==> src/rtl/powertrain_pkg.sv <==
// rtl/powertrain_pkg.sv - selector codes, shift FSM states and gear threshold helpers
package powertrain_pkg;

  localparam logic [3:0] SEL_P = 4'd3;
  localparam logic [3:0] SEL_R = 4'd6;
  localparam logic [3:0] SEL_N = 4'd9;
  localparam logic [3:0] SEL_D = 4'd12;

  localparam logic [1:0] ST_IDLE     = 2'd0;
  localparam logic [1:0] ST_HOLD     = 2'd1;
  localparam logic [1:0] ST_SHIFT_UP = 2'd2;
  localparam logic [1:0] ST_SHIFT_DN = 2'd3;

  // Per-gear RPM per km/h; ratio_1 is a parameter so every arm folds to a constant.
  function automatic int ratio_for_gear(input int ratio_1, input int g);
    case (g)
      1:       return ratio_1;
      2:       return ratio_1 / 2;
      3:       return ratio_1 / 3;
      4:       return ratio_1 / 4;
      5:       return ratio_1 / 5;
      6:       return ratio_1 / 6;
      7:       return ratio_1 / 7;
      8:       return ratio_1 / 8;
      default: return ratio_1;
    endcase
  endfunction

  function automatic int up_thresh(input int g, input int step);
    return g * step;
  endfunction

  function automatic int dn_thresh(input int g, input int step, input int hyst);
    return (g - 1) * step - hyst;
  endfunction

  function automatic int kick_thresh(input int g, input int step);
    return (g - 1) * step + step / 2;
  endfunction

endpackage

==> src/rtl/powertrain_shift_ctrl_if.sv <==
// rtl/powertrain_shift_ctrl_if.sv - driver inputs and gear/rpm outputs of the shift controller
interface powertrain_shift_ctrl_if #(
  parameter int SPEED_W = 8,
  parameter int GEAR_W  = 3,
  parameter int RPM_W   = 14
);
  logic               engine_on;
  logic               tick_speed;
  logic [SPEED_W-1:0] speed;
  logic [3:0]         sel_mode;
  logic               low_gear_mode;
  logic [GEAR_W-1:0]  max_gear_limit;
  logic [7:0]         accel;
  logic [GEAR_W-1:0]  gear_num;
  logic               shifting;
  logic               torque_cut;
  logic               shift_up_pulse;
  logic               shift_dn_pulse;
  logic [RPM_W-1:0]   rpm;
  logic               over_rev;

  modport master (
    output engine_on, tick_speed, speed, sel_mode, low_gear_mode, max_gear_limit, accel,
    input  gear_num, shifting, torque_cut, shift_up_pulse, shift_dn_pulse, rpm, over_rev
  );

  modport slave (
    input  engine_on, tick_speed, speed, sel_mode, low_gear_mode, max_gear_limit, accel,
    output gear_num, shifting, torque_cut, shift_up_pulse, shift_dn_pulse, rpm, over_rev
  );
endinterface

==> src/rtl/rpm_slew_limiter.sv <==
// rtl/rpm_slew_limiter.sv - moves rpm toward target by at most SLEW per tick
module rpm_slew_limiter #(
  parameter int W    = 14,
  parameter int SLEW = 200
) (
  input  logic         clk,
  input  logic         rst,
  input  logic         tick,
  input  logic         clear,
  input  logic [W-1:0] target,
  output logic [W-1:0] rpm
);

  logic [W-1:0] diff_up;
  logic [W-1:0] diff_dn;

  assign diff_up = target - rpm;
  assign diff_dn = rpm - target;

  always_ff @(posedge clk or negedge rst) begin
    if (!rst) begin
      rpm <= '0;
    end else if (clear) begin
      rpm <= '0;
    end else if (tick) begin
      if (target > rpm) begin
        rpm <= (diff_up > W'(SLEW)) ? rpm + W'(SLEW) : target;
      end else if (target < rpm) begin
        rpm <= (diff_dn > W'(SLEW)) ? rpm - W'(SLEW) : target;
      end
    end
  end

endmodule

==> src/rtl/powertrain_shift_ctrl.sv <==
// rtl/powertrain_shift_ctrl.sv - N-speed automatic shift FSM with slew-limited engine rpm
module powertrain_shift_ctrl
  import powertrain_pkg::*;
#(
  parameter int NUM_GEARS     = 6,
  parameter int SPEED_W       = 8,
  parameter int RPM_W         = 14,
  parameter int GEAR_W        = 3,
  parameter int SHIFT_STEP    = 30,
  parameter int HYST          = 5,
  parameter int SHIFT_TICKS   = 4,
  parameter int KICK_THR      = 200,
  parameter int IDLE_RPM      = 800,
  parameter int RATIO_1       = 60,
  parameter int NEUTRAL_LIMIT = 4000,
  parameter int REDLINE       = 8000,
  parameter int RPM_SLEW      = 200
) (
  input  logic                   clk,
  input  logic                   rst,
  powertrain_shift_ctrl_if.slave bus
);

  localparam int TW    = RPM_W + 4;
  localparam int CNT_W = (SHIFT_TICKS > 1) ? $clog2(SHIFT_TICKS) : 1;

  logic [1:0]        state;
  logic [CNT_W-1:0]  cnt;
  logic [GEAR_W-1:0] gear_num;
  logic              up_pulse, dn_pulse, over_rev;
  logic              drive_ok, in_dr;
  logic              dn_req, up_req;
  int                g_i, spd_i, lim_i;
  logic [TW-1:0]     ratio_v, raw_dr, raw_pn;
  logic [RPM_W-1:0]  target, rpm_q;

  assign drive_ok = bus.engine_on && (bus.sel_mode == SEL_D);
  assign in_dr    = (bus.sel_mode == SEL_D) || (bus.sel_mode == SEL_R);
  assign g_i      = int'(gear_num);
  assign spd_i    = int'(bus.speed);

  always_comb begin
    lim_i = NUM_GEARS;
    if (bus.low_gear_mode && bus.sel_mode == SEL_D) begin
      if (bus.max_gear_limit == '0)                    lim_i = 1;
      else if (int'(bus.max_gear_limit) > NUM_GEARS)   lim_i = NUM_GEARS;
      else                                             lim_i = int'(bus.max_gear_limit);
    end
  end

  // HOLD decision, highest priority first: gear cap, kickdown, coast-down, upshift.
  always_comb begin
    dn_req = 1'b0;
    up_req = 1'b0;
    if (g_i > lim_i)
      dn_req = 1'b1;
    else if (int'(bus.accel) >= KICK_THR && g_i > 1 && spd_i < kick_thresh(g_i, SHIFT_STEP))
      dn_req = 1'b1;
    else if (spd_i < dn_thresh(g_i, SHIFT_STEP, HYST))
      dn_req = 1'b1;
    else if (g_i < lim_i && spd_i >= up_thresh(g_i, SHIFT_STEP))
      up_req = 1'b1;
  end

  // Target uses the engaged gear, so it stays on the old ratio until the shift completes.
  assign ratio_v = TW'(ratio_for_gear(RATIO_1, g_i));
  assign raw_dr  = TW'(IDLE_RPM) + TW'(bus.speed) * ratio_v + (TW'(bus.accel) << 1);
  assign raw_pn  = TW'(IDLE_RPM) + TW'(bus.accel) * TW'(20);

  always_comb begin
    target = '0;
    if (bus.engine_on) begin
      if (in_dr)
        target = (raw_dr >= TW'(REDLINE)) ? RPM_W'(REDLINE) : raw_dr[RPM_W-1:0];
      else
        target = (raw_pn >= TW'(NEUTRAL_LIMIT)) ? RPM_W'(NEUTRAL_LIMIT) : raw_pn[RPM_W-1:0];
    end
  end

  always_ff @(posedge clk or negedge rst) begin
    if (!rst) begin
      state    <= ST_IDLE;
      cnt      <= '0;
      gear_num <= GEAR_W'(1);
      up_pulse <= 1'b0;
      dn_pulse <= 1'b0;
      over_rev <= 1'b0;
    end else begin
      up_pulse <= 1'b0;
      dn_pulse <= 1'b0;
      if (bus.tick_speed)
        over_rev <= bus.engine_on && in_dr && (raw_dr >= TW'(REDLINE));
      if (!drive_ok) begin
        state    <= ST_IDLE;
        cnt      <= '0;
        gear_num <= GEAR_W'(1);
      end else if (bus.tick_speed) begin
        case (state)
          ST_IDLE: state <= ST_HOLD;
          ST_HOLD: begin
            if (dn_req) begin
              state <= ST_SHIFT_DN;
              cnt   <= CNT_W'(SHIFT_TICKS - 1);
            end else if (up_req) begin
              state <= ST_SHIFT_UP;
              cnt   <= CNT_W'(SHIFT_TICKS - 1);
            end
          end
          ST_SHIFT_UP: begin
            if (cnt == '0) begin
              gear_num <= gear_num + GEAR_W'(1);
              up_pulse <= 1'b1;
              state    <= ST_HOLD;
            end else begin
              cnt <= cnt - CNT_W'(1);
            end
          end
          ST_SHIFT_DN: begin
            if (cnt == '0) begin
              gear_num <= gear_num - GEAR_W'(1);
              dn_pulse <= 1'b1;
              state    <= ST_HOLD;
            end else begin
              cnt <= cnt - CNT_W'(1);
            end
          end
          default: state <= ST_IDLE;
        endcase
      end
    end
  end

  rpm_slew_limiter #(
    .W    (RPM_W),
    .SLEW (RPM_SLEW)
  ) u_slew (
    .clk    (clk),
    .rst    (rst),
    .tick   (bus.tick_speed),
    .clear  (!bus.engine_on),
    .target (target),
    .rpm    (rpm_q)
  );

  assign bus.gear_num       = gear_num;
  assign bus.shifting       = (state == ST_SHIFT_UP) || (state == ST_SHIFT_DN);
  assign bus.torque_cut     = bus.shifting;
  assign bus.shift_up_pulse = up_pulse;
  assign bus.shift_dn_pulse = dn_pulse;
  assign bus.rpm            = rpm_q;
  assign bus.over_rev       = over_rev;

endmodule
==> src/flat_wrapper.sv <==
// flat-port wrapper written by rule: the top's interface ports become plain ports
module powertrain_shift_ctrl_flat import powertrain_pkg::*;
#(
  parameter int NUM_GEARS     = 6,
  parameter int SPEED_W       = 8,
  parameter int RPM_W         = 14,
  parameter int GEAR_W        = 3,
  parameter int SHIFT_STEP    = 30,
  parameter int HYST          = 5,
  parameter int SHIFT_TICKS   = 4,
  parameter int KICK_THR      = 200,
  parameter int IDLE_RPM      = 800,
  parameter int RATIO_1       = 60,
  parameter int NEUTRAL_LIMIT = 4000,
  parameter int REDLINE       = 8000,
  parameter int RPM_SLEW      = 200
)
  (clk, rst, bus_engine_on, bus_tick_speed, bus_speed, bus_sel_mode, bus_low_gear_mode, bus_max_gear_limit, bus_accel, bus_gear_num, bus_shifting, bus_torque_cut, bus_shift_up_pulse, bus_shift_dn_pulse, bus_rpm, bus_over_rev);
  powertrain_shift_ctrl_if #(.SPEED_W(SPEED_W), .GEAR_W(GEAR_W), .RPM_W(RPM_W)) bus_i ();
  input  logic clk;
  input  logic rst;
  input wire logic [$bits(bus_i.engine_on)-1:0] bus_engine_on;
  input wire logic [$bits(bus_i.tick_speed)-1:0] bus_tick_speed;
  input wire logic [$bits(bus_i.speed)-1:0] bus_speed;
  input wire logic [$bits(bus_i.sel_mode)-1:0] bus_sel_mode;
  input wire logic [$bits(bus_i.low_gear_mode)-1:0] bus_low_gear_mode;
  input wire logic [$bits(bus_i.max_gear_limit)-1:0] bus_max_gear_limit;
  input wire logic [$bits(bus_i.accel)-1:0] bus_accel;
  output wire logic [$bits(bus_i.gear_num)-1:0] bus_gear_num;
  output wire logic [$bits(bus_i.shifting)-1:0] bus_shifting;
  output wire logic [$bits(bus_i.torque_cut)-1:0] bus_torque_cut;
  output wire logic [$bits(bus_i.shift_up_pulse)-1:0] bus_shift_up_pulse;
  output wire logic [$bits(bus_i.shift_dn_pulse)-1:0] bus_shift_dn_pulse;
  output wire logic [$bits(bus_i.rpm)-1:0] bus_rpm;
  output wire logic [$bits(bus_i.over_rev)-1:0] bus_over_rev;
  assign bus_i.engine_on = bus_engine_on;
  assign bus_i.tick_speed = bus_tick_speed;
  assign bus_i.speed = bus_speed;
  assign bus_i.sel_mode = bus_sel_mode;
  assign bus_i.low_gear_mode = bus_low_gear_mode;
  assign bus_i.max_gear_limit = bus_max_gear_limit;
  assign bus_i.accel = bus_accel;
  assign bus_gear_num = bus_i.gear_num;
  assign bus_shifting = bus_i.shifting;
  assign bus_torque_cut = bus_i.torque_cut;
  assign bus_shift_up_pulse = bus_i.shift_up_pulse;
  assign bus_shift_dn_pulse = bus_i.shift_dn_pulse;
  assign bus_rpm = bus_i.rpm;
  assign bus_over_rev = bus_i.over_rev;
  powertrain_shift_ctrl #(.NUM_GEARS(NUM_GEARS), .SPEED_W(SPEED_W), .RPM_W(RPM_W), .GEAR_W(GEAR_W), .SHIFT_STEP(SHIFT_STEP), .HYST(HYST), .SHIFT_TICKS(SHIFT_TICKS), .KICK_THR(KICK_THR), .IDLE_RPM(IDLE_RPM), .RATIO_1(RATIO_1), .NEUTRAL_LIMIT(NEUTRAL_LIMIT), .REDLINE(REDLINE), .RPM_SLEW(RPM_SLEW)) u_core (.clk(clk), .rst(rst), .bus(bus_i));
endmodule
==> config.mk <==
export PLATFORM = ihp-sg13g2
export DESIGN_NAME = powertrain_shift_ctrl_flat
export DESIGN_NICKNAME = d
export VERILOG_FILES = /design/src/rtl/powertrain_pkg.sv /design/src/rtl/powertrain_shift_ctrl_if.sv /design/src/rtl/rpm_slew_limiter.sv /design/src/rtl/powertrain_shift_ctrl.sv /design/src/flat_wrapper.sv
export SDC_FILE = /design/constraint.sdc
export NUM_CORES = 1
export LEC_CHECK = 0
export BUFFER_PORTS_ARGS = -buffer_cell sg13g2_buf_2
export CORE_ASPECT_RATIO = 2
export CORE_MARGIN = 35
export CORE_UTILIZATION = 30
export DETAILED_ROUTE_END_ITERATION = 12
export GPL_ROUTABILITY_DRIVEN = 0
export SYNTH_ARGS = -nofsm -noshare
export SYNTH_HDL_FRONTEND = slang
export SYNTH_SLANG_ARGS = --single-unit
==> constraint.sdc <==
create_clock -name clk -period 7.5 [get_ports clk]
set_input_delay 1.5 -clock clk [delete_from_list [all_inputs] [get_ports clk]]
set_output_delay 1.5 -clock clk [all_outputs]
set_load 0.02 [all_outputs]
* Word level (Yosys, flattened, before mapping)
Memory sizes are Yosys's and may differ from the RTL's. Index checks and enable logic that the tools add are counted.
Storage, ports and cells: memories kept 1, bits in read-only memories 96, output and inout bits 22, bits of input ports 28, flip-flop bits (word level) 24
Cells by class: equal/unequal tests 15, $lt $le $gt $ge 14, multiplexer cells 44, reductions and logical operators 17, add/subtract/negate cells 13, multiply operators 4
Memories:
- (name not given) | words 16, width 6, read ports 1, clocked after memory_dff 0, wr ports 0, RTL line powertrain_pkg.sv:16 | case (g)
Operators by type and width (number):
- 14-bit 2-to-1 mux | 10
- 9-bit by 32-bit less-than comparator with 1-bit output | 2
- 32-bit 2-to-1 mux | 2
- 32-bit by 5-bit adder with 32-bit output (second input constant) | 1
- 9-bit by 32-bit >= comparator with 1-bit output | 1
- 4-bit by 32-bit > comparator with 1-bit output | 1
- 4-bit by 32-bit less-than comparator with 1-bit output | 1
- 32-bit by 5-bit multiplier with 31-bit output (second input constant) | 1
- 32-bit by 4-bit subtractor with 32-bit output (second input constant) | 1
- 14-bit by 8-bit > comparator with 1-bit output (second input constant) | 2
- 14-bit subtractor | 2
- 2-bit 2-to-1 mux | 10
- 10-bit by 18-bit adder with 18-bit output (first input constant) | 1
- 18-bit by 9-bit adder with 18-bit output | 1
- 18-bit by 12-bit >= comparator with 1-bit output (second input constant) | 1
- 18-bit by 13-bit >= comparator with 1-bit output (second input constant) | 1
- 8-bit by 18-bit multiplier with 18-bit output | 1
- 3-bit != test (second input constant) | 6
- 3-bit 2-to-1 mux | 5
- 10-bit by 13-bit adder with 14-bit output (first input constant) | 1
- 14-bit by 8-bit adder with 14-bit output (second input constant) | 1
- 14-bit > comparator | 1
- 14-bit less-than comparator | 1
- 1-bit 2-to-1 mux | 14
- other kinds (29) | 39

* Logic depth before layout (Yosys ltp)
Gate-level depths: netlist (run 1).
depth after elaboration 15, mapped depth 36

* Cells and area by module
From an unflattened synthesis (run 1), not the netlist that was laid out.
Unflattened totals: cell total of the unflattened synthesis 1258, area, all modules 13813.1 um^2
By module, submodules not included:
- powertrain_shift_ctrl | area each 8680.7 um^2, instances 1, cells each 824
- rpm_slew_limiter | area each 5132.5 um^2, instances 1, cells each 434

* Worst setup path before layout (run 1)
No wires, ideal clock.
kind input-to-reg, start point input bus_speed[5], end point register u_core.u_slew.rpm[3], slack 2228 ps, cell stages on the path 32, arrival 5150 ps, required time 7378 ps, path through buf_4 -> buf_8 -> nor2b_1 -> xnor2_1 -> a221oi_1 -> buf_2 -> nand3_1 -> a221oi_1 -> nor3_1 -> nor4_1 -> a221oi_1 -> buf_4 -> o21ai_1 -> a21o_1 -> a221oi_1 -> buf_2 -> or3_1 -> buf_8 -> a221oi_1 -> or2_1 -> a22oi_1 -> buf_1 -> and4_1 -> nor4_2 -> o21ai_1 -> or2_1 -> a221oi_1 -> a21oi_2 -> nor2_1 -> mux2_1 -> mux2_1 -> nor2_1
On the way: cells in the longest elaborated chain, start to end 14, elaborated cells on any way between the ends 21, classes of those cells add/sub: 4; mul: 1; order compare: 5; eq/ne: 1; mux: 9; reduce/logical: 1
Ends and longest elaborated chain:
- start, declared | RTL line flat_wrapper.sv:24 | input wire logic [$bits(bus_i.speed)-1:0] bus_speed;
- 8-bit by 18-bit multiplier with 18-bit output * | RTL line powertrain_shift_ctrl.sv:67 | assign raw_dr = TW'(IDLE_RPM) + TW'(bus.speed) * ratio_v + (TW'(bus.accel) << 1);
- 10-bit by 18-bit adder with 18-bit output * | RTL line powertrain_shift_ctrl.sv:67
- 18-bit by 9-bit adder with 18-bit output * | RTL line powertrain_shift_ctrl.sv:67
- 18-bit by 13-bit >= comparator with 1-bit output | RTL line powertrain_shift_ctrl.sv:74 | target = (raw_dr >= TW'(REDLINE)) ? RPM_W'(REDLINE) : raw_dr[RPM_W-1:0];
- 14-bit 2-to-1 mux * | RTL line powertrain_shift_ctrl.sv:74
- 14-bit 2-to-1 mux * | RTL line powertrain_shift_ctrl.sv:73 | if (in_dr)
- 14-bit 2-to-1 mux * | RTL line powertrain_shift_ctrl.sv:72 | if (bus.engine_on) begin
- 14-bit subtractor | RTL line rpm_slew_limiter.sv:18 | assign diff_dn = rpm - target;
- 14-bit by 8-bit > comparator with 1-bit output | RTL line rpm_slew_limiter.sv:29 | rpm <= (diff_dn > W'(SLEW)) ? rpm - W'(SLEW) : target;
- 14-bit 2-to-1 mux | RTL line rpm_slew_limiter.sv:29
- 14-bit 2-to-1 mux | RTL line rpm_slew_limiter.sv:28 | end else if (target < rpm) begin
- 14-bit 2-to-1 mux | RTL line rpm_slew_limiter.sv:26 | if (target > rpm) begin
- 14-bit 2-to-1 mux | RTL line rpm_slew_limiter.sv:25 | end else if (tick) begin
- 14-bit 2-to-1 mux | RTL line rpm_slew_limiter.sv:23 | end else if (clear) begin
- end signal, assigned | RTL line rpm_slew_limiter.sv:27 | rpm <= (diff_up > W'(SLEW)) ? rpm + W'(SLEW) : target;
- end signal, assigned | RTL line rpm_slew_limiter.sv:29
- end, declared | RTL line rpm_slew_limiter.sv:11 | output logic [W-1:0] rpm
Every way passes the cells marked *; elsewhere a longest branch is shown, timed or not. The select of a mux whose other input is x is not followed. A chain may end at the register's enable or synchronous reset.

* Worst setup path in the final report (run 1)
start point input bus_speed[3], end point register u_core.u_slew.rpm[3]
The elaborated chain is that of the path after synthesis.

==> results of run 1 <==
-- critical path: cells and delay by family --
| kind | cells | cell delay [ns] |
|---|---|---|
| mux | 2 | 0.30 |
| compound gates | 12 | 2.86 |
| buf+inv | 4 | 0.59 |
| simple gates | 11 | 1.60 |
-- worst max path at each step --
stage                     slack, ns                   end
final                          0.67  u_core.u_slew.rpm[3]
after global routing           0.18  u_core.u_slew.rpm[3]
after CTS                      0.77  u_core.u_slew.rpm[2]
after detailed placement       0.61  u_core.u_slew.rpm[2]
after global placement         0.70  u_core.u_slew.rpm[2]
after floorplan                2.23  u_core.u_slew.rpm[3]
-- stage by stage --
stage                     hold slack [ns]  cells
after detailed placement            0.312   1314
final                               0.313   1319
after floorplan                     0.262   1294
after global routing                0.328   1319
after CTS                           0.319   1319
after global placement              0.308   1314
-- routing by layer --
layer	track usage (%)	vias to the layer above	share of wire (%)
Metal1	-	4630	-
Metal2	18.1	4511	51
Metal3	6.76	729	33
Metal4	1.47	19	17
Metal5	0	-	0.083
-- cell usage after synthesis (15+ instances only) --
library cell	n	area (um^2)
nor2b_1	20	181
inv_1	53	288
dfrbpq_1	24	1180
a21oi_1	105	953
nor2_1	109	791
buf_2	33	299
a21o_1	40	508
nor4_1	15	163
a221oi_1	55	798
buf_1	64	464
or2_1	36	327
nor3_1	40	363
a22oi_1	36	391
nand2b_1	40	363
and2_1	42	381
o21ai_1	147	1330
xnor2_1	72	1050
nand2_1	137	994
nand3_1	67	608
nand4_1	26	283
-- power breakdown --
group          internal, mW  total [mW]  switching, mW
Sequential            0.199       0.215         0.0163
Combinational         0.279       0.754          0.475
Clock                0.0970       0.139         0.0402
Total                 0.575        1.11          0.531
-- state kept, by name (all words and copies together), names as in the netlist --
name / cells
u_core.bus.gear_num: 3
u_core.state: 2
u_core.cnt: 2
u_core.u_slew.rpm: 14
u_core.bus.shift_up_pulse: 1
u_core.bus.shift_dn_pulse: 1
u_core.bus.over_rev: 1
-- logic make-up (layout without fill, tap and decap cells) --
kind of cell / after synthesis / in the layout / share of synthesized area, %
AND/OR/NAND/NOR: 600 / 600 / 39.1
AO/OA/AOI/OAI: 388 / 388 / 29.2
buffers and inverters: 184 / 209 / 12.6
XOR/XNOR: 85 / 85 / 8.89
flip-flops: 24 / 24 / 8.48
multiplexers: 13 / 13 / 1.70
-- cell type report --
cell class | instances | area (um^2)
Clock buffer | 5 | 227
Fill cell | 3259 | 31500
Inverter | 58 | 325
Multi-Input combinational cell | 1086 | 10900
Sequential cell | 24 | 1180
Timing Repair Buffer | 146 | 1150
==> metrics.txt, run 1 <==
Clk Latency, worst-skew pair 0.14 ns; synthesized flop and latch total 24; largest net degree at the start of global routing 9; WP data required 7.52 ns; Final HPWL DP 34.4 mm; drt total wl 39.9 mm; HP Start u_core.bus.over_rev; final instance area 0.0138 mm^2; Netlist Area Pre-Place 0.0139 mm^2; max-fanout violation count 0; die height 374 um; Worst Max-Slew Pin Slew 0.492 ns; Root Driver buf_16; detailed router's first-iteration violation count 960; Cell variety after synth 39; CTS Hold Buffers Added 0; core area 0.0453 mm^2; H-tree levels 2; Ant. Diodes 0; worst hold path class flop to flop; relative slew slack 80.4%; Peak VDD IR 1.44 mV; most used cell, CP a221oi_1; First-pass DRT Iterations 5; CTS tree built; most frequent cells in the layout o21ai_1 (147), nand2_1 (137), nor2_1 (109); setup TNS 0 ns; MaxCap Viol Count 0; Post-CTS Resized 0; Metal4 WL 6.64 mm; FF-to-FF setup slack 1.43 ns; arrival time worst endpoint 6.85 ns; Metal2 WL 20.2 mm; RSZ-0062 raised after global routing no; n_taps 0; status finished clean; fin nets 1349; Mean Syn Cell Area 10.7 um^2; initial antenna violation count 0; routed vias/inst 7.50; Max Transition Viols Final 0; grt ovf 0; Fmax achieved 146 MHz; Critical-path top delay cell a221oi_1; R2R depth 30; post-synthesis sequential area ratio 8.48%; dpl ws 0.612 ns; skew final 0.00159 ns; min Tclk post-route 6.83 ns; IO Count 50; final setup fails 0; CP startpoint kind input pin; fin worst setup slack 0.667 ns; Tcrit/Tclk final 91.1%; DRT antenna net count 0; highest fanout seen on the critical path 8; Die X 222 um; CP Launch Point bus_speed[3]; sinks on the clock net 24; overall power 1.11 mW; detailed-route DRC error count 0; Final Hold Vio Count 0; CTS buffer count 5; Worst-path clk slew 0.02 ns; die area 0.0831 mm^2; Syn. warnings 1; Vias 9889; worst flop-to-flop path startpoint u_core.bus.gear_num[1]; Post-synth top flop dfrbpq_1; first-pass GRT wire length 59.9 mm; CP endpoint kind flop; Cell Pwr Density 80.2 mW/mm^2; commonest non-fill, non-tap cell in the layout o21ai_1; WHS Path Cells 1; Syn Nets 1322; Worst Hold Endpoint u_core.bus.over_rev; Post-CTS Setup Bufs 0; Synth Instances 1294; Metal3 wire length 13.0 mm; Site Rows 79; I/O Buffers 49; worst reg2reg endpoint u_core.u_slew.rpm[3]; CP max stage delay 0.45 ns; Clock Tree Buf Depth 2; DR WL/cell 30.2 um; P_leak 1980 nW; vias in the first global route 8425; GRT Util Overall 6.26%; Util after Layout 30.5%; starting density of the core 30.6%; synth-to-layout area growth -0.366%; ratio of cells with drive above 1 in the final layout 6.52%; Crit Path Class input pin to flop; placed cell area 0.0136 mm^2
No activity file was read; power rests on OpenSTA's default activity.
==> run 2, diff against run 1 <==
--- a/config.mk
+++ b/config.mk
@@ -5,12 +5,14 @@
 export SDC_FILE = /design/constraint.sdc
 export NUM_CORES = 1
 export LEC_CHECK = 0
+export ABC_AREA = 1
 export BUFFER_PORTS_ARGS = -buffer_cell sg13g2_buf_2
 export CORE_ASPECT_RATIO = 2
 export CORE_MARGIN = 35
 export CORE_UTILIZATION = 30
 export DETAILED_ROUTE_END_ITERATION = 12
 export GPL_ROUTABILITY_DRIVEN = 0
+export GPL_TIMING_DRIVEN = 0
 export SYNTH_ARGS = -nofsm -noshare
 export SYNTH_HDL_FRONTEND = slang
 export SYNTH_SLANG_ARGS = --single-unit
==> run 2 against run 1 <==
Compared with the run above: maximum frequency up 6.5%; clock-buffer cell count unchanged; routed wire length down 31%; global-route usage down 1.1 points; register-to-register slack better by 0.32 ns; power up 20%; worst setup slack better by 0.42 ns.
==> metrics.txt, run 2 <==
commonest non-fill, non-tap cell in the layout nand2_1; CP endpoint kind flop; power share of the clock group 6.6%; IO Count 50; Post-synth top flop dfrbpq_1; Buf/Inv on CP 9; Critical Path End u_core.u_slew.rpm[11]; synth cell count leaders nand2_1 (309), inv_1 (120), nor2_1 (118), nand3_1 (111), nand2_2 (68); R2R depth 45; vias in the first global route 6267; highest fanout seen on the critical path 8; Worst Max-Slew Pin Slew 0.407 ns; CTS tree built; grt ovf 0; sw power 0.687 mW; DR WL/cell 23.3 um; First-pass DRT Iterations 4; sinks on the clock net 24; skew final 0.00432 ns; Crit Path Class input pin to flop; Vias 7106; Cell Pwr Density 116 mW/mm^2; worst flop-to-flop path startpoint u_core.bus.gear_num[1]; CP startpoint kind input pin; worst reg2reg endpoint u_core.u_slew.rpm[11]; synth-to-layout area growth 5.30%; FF-to-FF setup slack 1.75 ns; switch share 51.7%; Most flops, register u_core.u_slew.rpm; max reg flops 14; P_leak 1520 nW; Post-CTS Setup Bufs 0; starting density of the core 30.6%; CTS buffer count 5; cell family with most CP delay simple AND/OR/NAND/NOR gates; dpl ws 0.957 ns; core area 0.0356 mm^2; most frequent cell after synthesis nand2_1; Root Driver buf_8; top flop regs u_core.u_slew.rpm: 14 flops, u_core.bus.gear_num: 3 flops; ratio of cells with drive above 1 in the final layout 15.5%; I/O Buffers 37; Util after Layout 32.2%; Cell variety after synth 35; Comb pwr share 76.5%; Synth Instances 1131; setup TNS 0 ns; Synth area leader nand2_1; min Tclk post-route 6.42 ns; fin worst setup slack 1.08 ns; detailed router's first-iteration violation count 421; dominant cells by area after synthesis nand2_1 (21%), dfrbpq_1 (11%), nand3_1 (9.2%), xnor2_1 (8.3%), nor2_1 (7.9%); Ant. Diodes 0; max-fanout violation count 0; Die X 205 um; Mean Syn Cell Area 9.63 um^2; Clock Tree Buf Depth 2; first-pass GRT wire length 41.6 mm; Levels on crit path 45; Clk Latency, worst-skew pair 0.15 ns; Inst Count DP 1185; GRT Util Overall 5.16%; WHS 0.288 ns; arrival time worst endpoint 6.45 ns; Seq pwr share 16.9%; Syn. warnings 1; worst hold path class flop to flop; die area 0.0695 mm^2; Peak VDD IR 6.93 mV; MaxCap Viol Count 0; Final Hold Vio Count 0; post-synthesis sequential area ratio 10.8%; relative slew slack 83.8%; status finished clean; WP data required 7.53 ns; CTS Hold Buffers Added 0; drt total wl 27.7 mm; n_taps 0; DRT antenna net count 0; Tcrit/Tclk final 85.6%; Final Non-Filler Cells 1190; routed vias/inst 5.97; share of the synthesized area in the top cell type 20.6%; Final HPWL DP 24.6 mm; die height 339 um; fin nets 1220; Worst-path clk slew 0.03 ns; H-tree levels 2; Syn Nets 1159; synthesized flop and latch total 24; Netlist Area Pre-Place 0.0109 mm^2; detailed-route DRC error count 0; Post-CTS Resized 0; CP Launch Point bus_speed[4]; Max Transition Viols Final 0; final setup fails 0; Fmax achieved 156 MHz; initial antenna violation count 0; Site Rows 70; largest net degree at the start of global routing 9; Pint 0.641 mW; most used cell, CP nand2_2; CP max stage delay 0.31 ns; RSZ-0062 raised after global routing no; most frequent cells in the layout nand2_1 (309), inv_1 (120), nor2_1 (118); Critical-path top delay cell nand4_1
## run 2: cell types whose count changed after synthesis, moves of 50 or more
cell	change
o21ai_1	-102
a21oi_1	-50
inv_1	+67
a221oi_1	-54
nand2_1	+172
nand2_2	+67
## run 2: worst min-delay path by stage
stage          depth (start not counted)            start                        end  slack [ns]
2_1_floorplan                          1  u_core.state[0]  u_core.bus.shift_up_pulse        0.26
3_3_place_gp                           1  u_core.state[0]  u_core.bus.shift_up_pulse        0.28
3_5_place_dp                           1  u_core.state[0]  u_core.bus.shift_up_pulse        0.28
4_1_cts                                1  u_core.state[0]  u_core.bus.shift_up_pulse        0.29
5_1_grt                                1  u_core.state[0]  u_core.bus.shift_up_pulse        0.33
6_report                               1  u_core.state[0]  u_core.bus.shift_up_pulse        0.29
## run 2: cell families (layout without fill, tap and decap cells)
kind of cell,count (synthesis),in the layout,synth area share [%]
AOI/OAI and AO/OA,129,129,11.7
xor gates and xnor gates,83,83,11.1
DFF,24,24,10.8
buffers and inverters,171,230,11.0
and+or+nand+nor,724,724,55.5
## run 2: power groups by stage
stage	Clock [mW]	Sequential, mW	Combinational (mW)
after global routing	0.0922	0.227	1.13
after CTS	0.0874	0.225	1.01
final	0.0872	0.225	1.02
after floorplan	0	0.237	0.765
after global placement	0	0.226	0.983
after detailed placement	0	0.227	1.01
## run 2: layout make-up
class                           instances  area (um^2)
Buffer                                 38          419
Clock buffer                            5          118
Fill cell                            2589        24100
Inverter                              133          777
Multi-Input combinational cell        936         8520
Sequential cell                        24         1180
Timing Repair Buffer                   54          459
## run 2: metrics by stage
stage / cell area [um^2] / power, mW
2_1_floorplan: 10900 / 1.00
3_3_place_gp: 11200 / 1.21
3_5_place_dp: 11300 / 1.24
4_1_cts: 11500 / 1.33
5_1_grt: 11500 / 1.45
6_report: 11500 / 1.33
## run 2: metal layers
layer | wire (um) | GRT usage, %
Metal2 | 16000 | 15.7
Metal3 | 7910 | 5.04
Metal4 | 3790 | 1.17
Metal5 | 0 | 0
==> run 3, diff against run 2 <==
--- a/config.mk
+++ b/config.mk
@@ -5,7 +5,6 @@
 export SDC_FILE = /design/constraint.sdc
 export NUM_CORES = 1
 export LEC_CHECK = 0
-export ABC_AREA = 1
 export BUFFER_PORTS_ARGS = -buffer_cell sg13g2_buf_2
 export CORE_ASPECT_RATIO = 2
 export CORE_MARGIN = 35
==> constraint.sdc (replaced) <==
create_clock -name clk -period 7.8 [get_ports clk]
set_input_delay 1.56 -clock clk [delete_from_list [all_inputs] [get_ports clk]]
set_output_delay 1.56 -clock clk [all_outputs]
set_load 0.02 [all_outputs]
==> run 3 against run 2 <==
Compared with the run above: sequential share of layout area decreased by 2.4 points; first-iteration DRC count increased to 2.8 times the previous value; clock skew shrank 0.0019 ns; hold slack gained 0.0045 ns; power is 14% lower; critical path depth shrank 12; die area increased by 20%; register-to-register slack worse by 0.58 ns; global-route usage increased by 1.9 points; utilization rose by 0.72 points; clock power grew 54%; sequential power down 12%; critical endpoint is now u_core.u_slew.rpm[4].
==> metrics.txt, run 3 (synthesis results as in run 1) <==
power share of the clock group 11.7%; IO Count 50; Comb pwr share 70.8%; Fmax achieved 143 MHz; P_leak 1940 nW; DRT antenna net count 0; ratio of cells with drive above 1 in the final layout 9.47%; relative slew slack 77.6%; Worst-path clk slew 0.02 ns; largest net degree at the start of global routing 9; Seq pwr share 17.4%; Clock Tree Buf Depth 2; DR WL/cell 32.1 um; Ant. Diodes 0; I/O Buffers 34; Tcrit/Tclk final 89.4%; status finished clean; overall power 1.14 mW; n_taps 0; initial antenna violation count 0; RSZ-0062 raised after global routing no; CP max stage delay 0.37 ns; top flop regs u_core.u_slew.rpm: 14 flops, u_core.bus.gear_num: 3 flops; First-pass DRT Iterations 7; die height 374 um; die area 0.0831 mm^2; Peak VDD IR 2.25 mV; skew final 0.00242 ns; drt total wl 45.1 mm; Final HPWL DP 39.4 mm; switch share 47.4%; Vias 10500; Most flops, register u_core.u_slew.rpm; max reg flops 14; starting density of the core 30.6%; Post-CTS Resized 0; GRT Util Overall 7.02%; CP startpoint kind input pin; fin worst setup slack 0.830 ns; commonest non-fill, non-tap cell in the layout o21ai_1; detailed router's first-iteration violation count 1198; Max Transition Viols Final 0; setup TNS 0 ns; sinks on the clock net 24; Clk Latency, worst-skew pair 0.14 ns; sw power 0.540 mW; grt ovf 0; CP endpoint kind flop; Final Hold Vio Count 0; Worst Max-Slew Pin Slew 0.563 ns; CTS Hold Buffers Added 0; most used cell, CP o21ai_1; worst hold path class flop to flop; first-pass GRT wire length 65.3 mm; WP data required 7.79 ns; min Tclk post-route 6.97 ns; most frequent cells in the layout o21ai_1 (147), nand2_1 (137), buf_1 (136); Site Rows 79; Pint 0.597 mW; Cell Pwr Density 76.2 mW/mm^2; Root Driver buf_16; H-tree levels 2; final setup fails 0; Post-CTS Setup Bufs 0; MaxCap Viol Count 0; routed vias/inst 7.47; dpl ws 0.839 ns; Inst Count DP 1400; highest fanout seen on the critical path 8; fin nets 1435; Die X 222 um; Critical-path top delay cell nor4_1; WHS 0.293 ns; CTS buffer count 5; CTS tree built; Crit Path Class input pin to flop; max-fanout violation count 0; detailed-route DRC error count 0; vias in the first global route 8940; Final Non-Filler Cells 1405; core area 0.0453 mm^2; arrival time worst endpoint 6.96 ns; synth-to-layout area growth 7.62%
run 3: cell count changes in the layout (fill, tap and decap cells not counted), sizes merged, moves of 36 or more:
cell / previous run / this run
a21oi: 63 / 109
a221oi: 1 / 55
buf: 97 / 237
inv: 133 / 58
nand2: 377 / 138
nand3: 111 / 67
o21ai: 45 / 147
or2: 0 / 36
run 3: critical path, delay by kind of cell:
kind / cells / cell delay (ns)
simple gates: 7 / 1.30
compound gates: 14 / 2.31
xor+xnor: 2 / 0.40
buf+inv: 10 / 1.37
run 3: stage by stage:
step / instance area (um^2) / utilization, %
after floorplan: 13900 / -
after global placement: 14200 / 31.3
after detailed placement: 14700 / 32.5
after CTS: 14900 / 33.0
after global routing: 14900 / 33.0
final: 14900 / 33.0
run 3: routing by layer:
metal	up-vias	share of wire [%]	GRT usage, %	wire [um]
Metal2	4787	48	20.0	21600
Metal3	887	30	7.14	13700
Metal1	4807	-	-	-
Metal4	18	22	2.60	9790
Metal5	-	0.075	0	34
run 3: cell type report:
cell class	count	area [um^2]
plain buffers	126	1430
clock buffers	5	227
fillers	3167	30400
inverters	58	325
multi-input cells	1086	10900
flip-flops and latches	24	1180
repair buffers	106	831
run 3: worst paths after layout:
path	from	end	slack, ns	depth (start not counted)
setup / recovery	bus_speed[5]	u_core.u_slew.rpm[4]	0.83	33
hold reg to reg	u_core.state[0]	u_core.bus.shift_up_pulse	0.29	1
max in group asynchronous	rst	u_core.bus.gear_num[2]	5.21	5
setup reg to reg	u_core.bus.gear_num[1]	u_core.u_slew.rpm[0]	1.17	32
min in group asynchronous	rst	u_core.u_slew.rpm[0]	1.84	2
hold / removal	u_core.state[0]	u_core.bus.shift_up_pulse	0.29	1
run 3: power groups by stage:
stage                     sequential [mW]  clock, mW  combinational (mW)
after detailed placement            0.200          0               0.791
after floorplan                     0.208          0               0.578
after global routing                0.201      0.139               0.880
after global placement              0.200          0               0.761
after CTS                           0.199      0.135               0.795
final                               0.198      0.134               0.806
